[config.mk]
export PLATFORM = ihp-sg13g2
export DESIGN_NAME = rps_match_scoreboard_flat
export DESIGN_NICKNAME = d
export VERILOG_FILES = /design/src/rtl/rps_match_scoreboard_if.sv /design/src/rtl/rps_match_scoreboard.sv /design/src/flat_wrapper.sv
export SDC_FILE = /design/constraint.sdc
export NUM_CORES = 1
export LEC_CHECK = 0
export BUFFER_PORTS_ARGS = -buffer_cell sg13g2_buf_2
export CORE_UTILIZATION = 60
export CTS_BUF_LIST = sg13g2_buf_4
export CTS_CLUSTER_SIZE = 7
export DETAILED_ROUTE_END_ITERATION = 10
export GPL_ROUTABILITY_DRIVEN = 0
export PLACE_DENSITY = 0.89
export SLEW_MARGIN = 20
export SYNTH_ARGS = -nofsm -noshare
export SYNTH_HDL_FRONTEND = slang
export SYNTH_SLANG_ARGS = --single-unit
[constraint.sdc]
create_clock -name clk -period 1.7 [get_ports clk]
set_clock_uncertainty 0.05 [all_clocks]
set_input_delay 0 -clock clk [delete_from_list [all_inputs] [get_ports clk]]
set_output_delay 0 -clock clk [all_outputs]
set_load 0.02 [all_outputs]
[src/rtl/rps_match_scoreboard_if.sv]
// Round-FSM observation inputs and scoreboard outputs for the rock-paper-scissors match scoreboard.
interface rps_match_scoreboard_if #(
  parameter int unsigned CNT_W = 4
);
  logic [2:0]       game_state;
  logic [1:0]       round_winner;
  logic             new_match;
  logic [CNT_W-1:0] p1_score;
  logic [CNT_W-1:0] p2_score;
  logic [CNT_W-1:0] tie_count;
  logic [CNT_W-1:0] invalid_count;
  logic [CNT_W-1:0] round_count;
  logic             match_over;
  logic             match_done;
  logic [1:0]       match_winner;

  modport master (
    output game_state, round_winner, new_match,
    input  p1_score, p2_score, tie_count, invalid_count, round_count,
           match_over, match_done, match_winner
  );

  modport slave (
    input  game_state, round_winner, new_match,
    output p1_score, p2_score, tie_count, invalid_count, round_count,
           match_over, match_done, match_winner
  );
endinterface

[src/rtl/rps_match_scoreboard.sv]
// Match scoreboard: counts completed rounds from the round FSM and declares a
// first-to-N winner, or a draw once the round cap is reached.
module rps_match_scoreboard #(
  parameter int unsigned WINS_TO_TAKE = 3,
  parameter int unsigned MAX_ROUNDS   = 9,
  parameter int unsigned CNT_W        = 4
) (
  input  logic                   clk,
  input  logic                   reset,
  rps_match_scoreboard_if.slave  bus
);

  localparam logic [2:0]       GS_RESULT = 3'b010;
  localparam logic [CNT_W-1:0] WINS      = CNT_W'(WINS_TO_TAKE);
  localparam logic [CNT_W-1:0] MAXR      = CNT_W'(MAX_ROUNDS);
  localparam logic [CNT_W-1:0] ONE       = CNT_W'(1);

  typedef enum logic [0:0] {PLAY, DONE} state_t;

  state_t           state, next_state;
  logic [2:0]       prev_state;
  logic [CNT_W-1:0] p1, p2, ties, inv, rc;
  logic [CNT_W-1:0] p1_n, p2_n, ties_n, inv_n, rc_n;
  logic [1:0]       winner, winner_n;
  logic             done, done_n;
  logic             round_event_c;

  // One event per RESULT entry, regardless of how long RESULT is held.
  assign round_event_c = (bus.game_state == GS_RESULT) && (prev_state != GS_RESULT);

  always_ff @(posedge clk or posedge reset) begin
    if (reset) begin
      state      <= PLAY;
      prev_state <= 3'b000;
      p1         <= '0;
      p2         <= '0;
      ties       <= '0;
      inv        <= '0;
      rc         <= '0;
      winner     <= 2'b00;
      done       <= 1'b0;
    end else begin
      state      <= next_state;
      prev_state <= bus.game_state;
      p1         <= p1_n;
      p2         <= p2_n;
      ties       <= ties_n;
      inv        <= inv_n;
      rc         <= rc_n;
      winner     <= winner_n;
      done       <= done_n;
    end
  end

  always_comb begin
    next_state = state;
    p1_n       = p1;
    p2_n       = p2;
    ties_n     = ties;
    inv_n      = inv;
    rc_n       = rc;
    winner_n   = winner;
    done_n     = 1'b0;
    if (bus.new_match) begin
      // A coincident round event is intentionally dropped here.
      next_state = PLAY;
      p1_n       = '0;
      p2_n       = '0;
      ties_n     = '0;
      inv_n      = '0;
      rc_n       = '0;
      winner_n   = 2'b00;
    end else if (state == PLAY && round_event_c) begin
      case (bus.round_winner)
        2'b01:   begin p1_n   = p1 + ONE;   rc_n = rc + ONE; end
        2'b10:   begin p2_n   = p2 + ONE;   rc_n = rc + ONE; end
        2'b00:   begin ties_n = ties + ONE; rc_n = rc + ONE; end
        default: if (inv != '1) inv_n = inv + ONE;
      endcase
      // A win on the final allowed round takes priority over the draw.
      if (p1_n == WINS) begin
        next_state = DONE;
        winner_n   = 2'b01;
        done_n     = 1'b1;
      end else if (p2_n == WINS) begin
        next_state = DONE;
        winner_n   = 2'b10;
        done_n     = 1'b1;
      end else if (rc_n == MAXR) begin
        next_state = DONE;
        winner_n   = 2'b11;
        done_n     = 1'b1;
      end
    end
  end

  assign bus.p1_score      = p1;
  assign bus.p2_score      = p2;
  assign bus.tie_count     = ties;
  assign bus.invalid_count = inv;
  assign bus.round_count   = rc;
  assign bus.match_over    = (state == DONE);
  assign bus.match_done    = done;
  assign bus.match_winner  = winner;

endmodule

[src/flat_wrapper.sv]
// flat-port wrapper written by rule: the top's interface ports become plain ports
module rps_match_scoreboard_flat 
#(
  parameter int unsigned WINS_TO_TAKE = 3,
  parameter int unsigned MAX_ROUNDS   = 9,
  parameter int unsigned CNT_W        = 4
)
  (clk, reset, bus_game_state, bus_round_winner, bus_new_match, bus_p1_score, bus_p2_score, bus_tie_count, bus_invalid_count, bus_round_count, bus_match_over, bus_match_done, bus_match_winner);
  rps_match_scoreboard_if #(.CNT_W(CNT_W)) bus_i ();
  input  logic clk;
  input  logic reset;
  input wire logic [$bits(bus_i.game_state)-1:0] bus_game_state;
  input wire logic [$bits(bus_i.round_winner)-1:0] bus_round_winner;
  input wire logic [$bits(bus_i.new_match)-1:0] bus_new_match;
  output wire logic [$bits(bus_i.p1_score)-1:0] bus_p1_score;
  output wire logic [$bits(bus_i.p2_score)-1:0] bus_p2_score;
  output wire logic [$bits(bus_i.tie_count)-1:0] bus_tie_count;
  output wire logic [$bits(bus_i.invalid_count)-1:0] bus_invalid_count;
  output wire logic [$bits(bus_i.round_count)-1:0] bus_round_count;
  output wire logic [$bits(bus_i.match_over)-1:0] bus_match_over;
  output wire logic [$bits(bus_i.match_done)-1:0] bus_match_done;
  output wire logic [$bits(bus_i.match_winner)-1:0] bus_match_winner;
  assign bus_i.game_state = bus_game_state;
  assign bus_i.round_winner = bus_round_winner;
  assign bus_i.new_match = bus_new_match;
  assign bus_p1_score = bus_i.p1_score;
  assign bus_p2_score = bus_i.p2_score;
  assign bus_tie_count = bus_i.tie_count;
  assign bus_invalid_count = bus_i.invalid_count;
  assign bus_round_count = bus_i.round_count;
  assign bus_match_over = bus_i.match_over;
  assign bus_match_done = bus_i.match_done;
  assign bus_match_winner = bus_i.match_winner;
  rps_match_scoreboard #(.WINS_TO_TAKE(WINS_TO_TAKE), .MAX_ROUNDS(MAX_ROUNDS), .CNT_W(CNT_W)) u_core (.clk(clk), .reset(reset), .bus(bus_i));
endmodule
==> flow_summary.json, run 1 <==
{
  "grt_max_degree": 9,
  "synth_nets": 148,
  "num_io_pins": 32,
  "numCtsBuffers": 5,
  "crit_type": "in -> reg",
  "crit_path_max_incr_delay_ns": 0.37,
  "ys.warnings.count": 1,
  "layout_commonest_cell": "buf_2",
  "setup_violations": 0,
  "cp_cell_sequence": "dlygate4sd3_1 -> buf_2 -> nor4_2 -> nand4_1 -> o21ai_1 -> a21oi_1",
  "netlist_instances": 140,
  "drv_slew": 0,
  "tns_ns": 0,
  "die_h_um": 98.7,
  "slew-limit-headroom": 0.873,
  "wl_per_cell_um": 24.8,
  "avgSynthCellArea_um2": 17.4,
  "taps": 0,
  "grt_use_total": 0.0702,
  "peakVddDrop_mv": 3.09,
  "critPathTopFamily": "simple AND/OR/NAND/NOR gates",
  "required_ns": 1.72,
  "drc": 0,
  "drt_pass1_iterations": 4,
  "antenna_cells": 0,
  "tightest_slew_ns": 0.319,
  "critical_path_buf_inv_count": 2,
  "arrival_ns": 1.39,
  "ys_ff_latch": 27,
  "hp-class": "in -> async",
  "syn_area_um2": 2430,
  "die_w_um": 98.7,
  "root_buffer": "buf_4",
  "synth.distinct_cells": 22,
  "clkTransAtPathRegs_ns": 0.05,
  "rsz0062_at_grt": "no",
  "cts_setup_buffers": 0,
  "grt_pass1_wl_mm": 7.12,
  "ant_nets": 0,
  "syn_to_final_growth_pct": 18.0,
  "fillers": 163,
  "via_count": 1127,
  "slowest_stage": "nand4_1",
  "p_leak_nw": 75.9,
  "dp_hpwl_mm": 3.53,
  "cap_viol_max_count": 0,
  "timing.final.ws_setup_ns": 0.334,
  "drive_above_1_share": 0.208,
  "outcome": "finished, final reports clean",
  "final_core_util": 0.750,
  "placementRows": 16,
  "dieArea_um2": 9740,
  "fin_crit_sh": 0.804,
  "fin_nets": 192,
  "cts_max_path_buffers": 2,
  "max_freq_ghz": 0.732,
  "routed_wl_mm": 4.54,
  "synthFlopType": "dfrbpq_1",
  "insertion_delay_ns": 0.19,
  "coreArea_um2": 3830,
  "seq_area_frac_synth": 0.543,
  "final_cell_area_um2": 2870,
  "dp.cells": 173,
  "hold_viol": 0,
  "portBuffers": 31,
  "post_dp_cell_area_um2": 2730,
  "cts_tree": "done",
  "grt_overflow": 0,
  "power.density_nw_per_um2": 402,
  "layout_common_cells": "buf_2 (31), dfrbpq_1 (27), nor2_1 (20), xor2_1 (14), inv_1 (13)",
  "antenna_found_initial": 0,
  "drv_fanout": 0,
  "viasPerCell": 6.16,
  "cp-start-kind": "input port",
  "start_util": 0.635,
  "cp-end-kind": "flop",
  "pre_cts_slack_ns": 0.498,
  "drt_iter0_markers": 75,
  "clock_sinks": 27,
  "worstPathMaxFanout": 7,
  "period_needed_ns": 1.37,
  "layoutNonFillerInstCount": 183,
  "cts-htree-levels": 2,
  "grt_pass1_vias": 1127
}
## path summary, 6_finish.rpt
| check | start | cells past startpoint | to | slack (ns) |
|---|---|---|---|---|
| max in group asynchronous | reset | 3 | u_core.prev_state[0] | 1.25 |
| max | bus_game_state[0] | 6 | u_core.bus.round_count[3] | 0.33 |
| min in group clk | bus_round_winner[0] | 5 | u_core.bus.tie_count[0] | 0.10 |
| min reg2reg | u_core.bus.invalid_count[0] | 2 | u_core.bus.invalid_count[0] | 0.26 |
| max reg2reg | u_core.bus.match_over | 4 | u_core.bus.round_count[3] | 0.43 |
| min | reset | 2 | u_core.bus.p1_score[3] | 0.05 |
## worst register-to-register path, delay by kind of cell, from the launching register on
kind,cells,stage delay [ns]
flip-flops,1,0.21
AO/OA/AOI/OAI,2,0.29
AND/OR/NAND/NOR,2,0.61
## sequential cells by signal (all words and copies together) (netlist names)
register	count
u_core.bus.invalid_count	4
u_core.bus.p1_score	4
u_core.bus.p2_score	4
u_core.bus.round_count	4
u_core.bus.match_over	1
u_core.bus.tie_count	4
u_core.bus.match_done	1
u_core.bus.match_winner	2
u_core.prev_state	3
## timing repair
| item | in CTS | in global routing |
|---|---|---|
| endpoints found under the setup margin | 0 | 0 |
| hold buffers | 4 | 0 |
| gates resized for setup | 0 | 0 |
| hold endpoints to repair | 6 | 0 |
## Yosys cell counts, types with 4 or more instances
master,n,area [µm²]
buf_1,6,43.5
and2_1,4,36.3
nand2_1,5,36.3
nand4_1,7,76.2
dfrbpq_1,27,1320
xor2_1,14,203
nor2_1,20,145
inv_1,12,65.3
nand3_1,10,90.7
xnor2_1,4,58.1
nor3_1,5,45.4
a21oi_1,6,54.4
## through the flow
| stage | power, mW | hold WS, ns |
|---|---|---|
| 5_1_grt | 1.19 | 0.0422 |
| 4_1_cts | 1.16 | 0.0362 |
| 2_1_floorplan | 0.905 | -0.0178 |
| 6_report | 1.15 | 0.0455 |
| 3_5_place_dp | 0.925 | 0.0529 |
| 3_3_place_gp | 0.922 | 0.0498 |
## power breakdown
group	internal [mW]	switching, mW
Combinational	0.0208	0.0344
Clock	0.110	0.125
Sequential	0.861	0.00338
Total	0.992	0.163
## logic make-up (layout without fill, tap and decap cells)
group | count (synthesis) | in the layout | share of synthesized area
AND/OR/NAND/NOR | 63 | 63 | 0.243
flip-flops | 27 | 27 | 0.543
XOR/XNOR | 18 | 18 | 0.107
buffers and inverters | 18 | 61 | 0.0447
AO/OA/AOI/OAI | 14 | 14 | 0.0618
## layout make-up
type	count	area (µm²)	area share
Clock inverter	1	5.44	0.00189
Timing Repair Buffer	43	405	0.141
Clock buffer	5	72.6	0.0253
Multi-Input combinational cell	95	1000	0.349
Sequential cell	27	1320	0.460
Inverter	12	65.3	0.0227
## layer usage
metal | wire length (µm) | up-vias | GRT usage
Metal1 | - | 577 | -
Metal4 | 94 | 0 | 0
Metal3 | 1750 | 25 | 0.0932
Metal2 | 2700 | 525 | 0.202
Metal5 | 0 | - | 0
Note: power is estimated with default switching activity, not from simulation.
==> run 2: changes to the inputs <==
--- a/config.mk
+++ b/config.mk
@@ -6,12 +6,12 @@
 export NUM_CORES = 1
 export LEC_CHECK = 0
 export BUFFER_PORTS_ARGS = -buffer_cell sg13g2_buf_2
-export CORE_UTILIZATION = 60
+export CORE_UTILIZATION = 55
 export CTS_BUF_LIST = sg13g2_buf_4
 export CTS_CLUSTER_SIZE = 7
 export DETAILED_ROUTE_END_ITERATION = 10
 export GPL_ROUTABILITY_DRIVEN = 0
-export PLACE_DENSITY = 0.89
+export PLACE_DENSITY = 0.82
 export SLEW_MARGIN = 20
 export SYNTH_ARGS = -nofsm -noshare
 export SYNTH_HDL_FRONTEND = slang
==> constraint.sdc (replaced) <==
create_clock -name clk -period 1.3 [get_ports clk]
set_clock_uncertainty 0.05 [all_clocks]
set_input_delay 0 -clock clk [delete_from_list [all_inputs] [get_ports clk]]
set_output_delay 0 -clock clk [all_outputs]
set_load 0.02 [all_outputs]
==> run 2 against run 1 <==
  * Clock power is 31% higher
  * Final area is 0.82% higher
  * Critical path depth is 1 higher
  * Die area is 5.8% higher
  * Clock-buffer cell count stayed put
  * Critical path type unchanged
==> flow_summary.json, run 2 (synthesis gave the netlist of run 1 again) <==
{
  "final_core_util": 0.681,
  "hold_viol": 0,
  "drt_pass1_iterations": 4,
  "drc": 0,
  "wl_per_cell_um": 23.3,
  "dp_hpwl_mm": 3.34,
  "drive_above_1_share": 0.216,
  "required_ns": 1.32,
  "num_io_pins": 32,
  "tightest_slew_ns": 0.260,
  "syn_to_final_growth_pct": 19.0,
  "cts_max_path_buffers": 2,
  "via_count": 1102,
  "cts_tree": "done",
  "peakVddDrop_mv": 5.05,
  "layout_common_cells": "buf_2 (32), dfrbpq_1 (27), nor2_1 (20), xor2_1 (14), inv_1 (13)",
  "grt_overflow": 0,
  "cp-start-kind": "input port",
  "placementRows": 17,
  "p_leak_nw": 101,
  "max_freq_ghz": 0.856,
  "dp.cells": 174,
  "crit_type": "in -> reg",
  "start_util": 0.572,
  "root_buffer": "buf_4",
  "cts-htree-levels": 2,
  "hp-class": "in -> async",
  "drv_fanout": 0,
  "rsz0062_at_grt": "no",
  "r2r-end": "u_core.bus.tie_count[2]",
  "die_w_um": 102,
  "fin_nets": 194,
  "dieArea_um2": 10300,
  "routed_wl_mm": 4.30,
  "power.density_nw_per_um2": 521,
  "reg2reg_from": "u_core.prev_state[1]",
  "outcome": "finished, final reports clean",
  "worst-r2r-setup-slack_ns": 0.17,
  "cp-end-kind": "flop",
  "grt_pass1_vias": 1111,
  "layoutNonFillerInstCount": 185,
  "period_needed_ns": 1.17,
  "layout_commonest_cell": "buf_2",
  "drv_slew": 0,
  "numCtsBuffers": 5,
  "die_h_um": 102,
  "taps": 0,
  "grt_max_degree": 9,
  "coreArea_um2": 4260,
  "insertion_delay_ns": 0.20,
  "viasPerCell": 5.96,
  "grt_pass1_wl_mm": 6.89,
  "drt_iter0_markers": 56,
  "setup_violations": 0,
  "ant_nets": 0,
  "arrival_ns": 1.19,
  "worstPathMaxFanout": 5,
  "cap_viol_max_count": 0,
  "r2r.worst_path.cells": 6,
  "tns_ns": 0,
  "slew-limit-headroom": 0.896,
  "antenna_cells": 0,
  "antenna_found_initial": 0,
  "clkTransAtPathRegs_ns": 0.05,
  "fillers": 201,
  "portBuffers": 31,
  "clock_sinks": 27,
  "fin_crit_sh": 0.899,
  "grt_use_total": 0.0603
}
==> run 2: final cells by class <==
class	count	area, µm²	share of cell area
Inverter	12	65.3	0.0225
Clock buffer	5	72.6	0.0250
Clock inverter	1	5.44	0.00188
Sequential cell	27	1320	0.456
Timing Repair Buffer	45	428	0.148
Multi-Input combinational cell	95	1000	0.346
==> run 2: worst max-delay path, stage by stage <==
cell and delay (ns):
dlygate4sd3_1 0.35, buf_2 0.08, inv_1 0.05, or4_1 0.24, nor4_2 0.26, nand3_1 0.13
a21oi_1 0.08
==> run 2: metrics by stage <==
step | setup WS [ns] | total power [mW] | cell area [µm²] | hold WS, ns
global route | 0.0196 | 1.56 | 2900 | 0.0421
global placement | 0.238 | 1.21 | 2740 | 0.0539
CTS | 0.0888 | 1.52 | 2880 | 0.0424
detailed placement | 0.184 | 1.21 | 2740 | 0.0562
floorplan | 0.229 | 1.18 | 2430 | -0.0178
finish | 0.131 | 1.51 | 2900 | 0.0501
==> run 2: worst max path at each step <==
stage	start	end	slack (ns)	cells after the start
floorplan	u_core.bus.match_over	u_core.bus.round_count[3]	0.23	4
global placement	u_core.bus.match_over	u_core.bus.invalid_count[2]	0.24	4
detailed placement	u_core.prev_state[1]	u_core.bus.p2_score[3]	0.18	6
CTS	bus_game_state[1]	u_core.bus.round_count[2]	0.09	7
global route	bus_game_state[1]	u_core.bus.tie_count[2]	0.02	8
finish	bus_game_state[1]	u_core.bus.invalid_count[2]	0.13	7
==> run 2: where the power goes <==
group          switching [mW]  internal [mW]  total, mW
Sequential            0.00447           1.13       1.13
Clock                   0.164          0.144      0.309
Combinational          0.0441         0.0280     0.0721
Total                   0.213           1.30       1.51
==> run 2: repair_timing <==
item | in CTS | in global routing
setup endpoints to repair | 0 | 3
setup buffers | 0 | 1
hold buffers | 4 | 0
endpoints found under the hold margin | 8 | 0
gates resized for setup | 0 | 1
==> run 2: layer usage <==
metal   vias to the layer above  routed length [µm]  global-route usage
Metal1                      586                   -                   -
Metal2                      490                2350               0.155
Metal3                       26                1820              0.0943
Metal4                        0                 137                   0
Metal5                        -                   0                   0
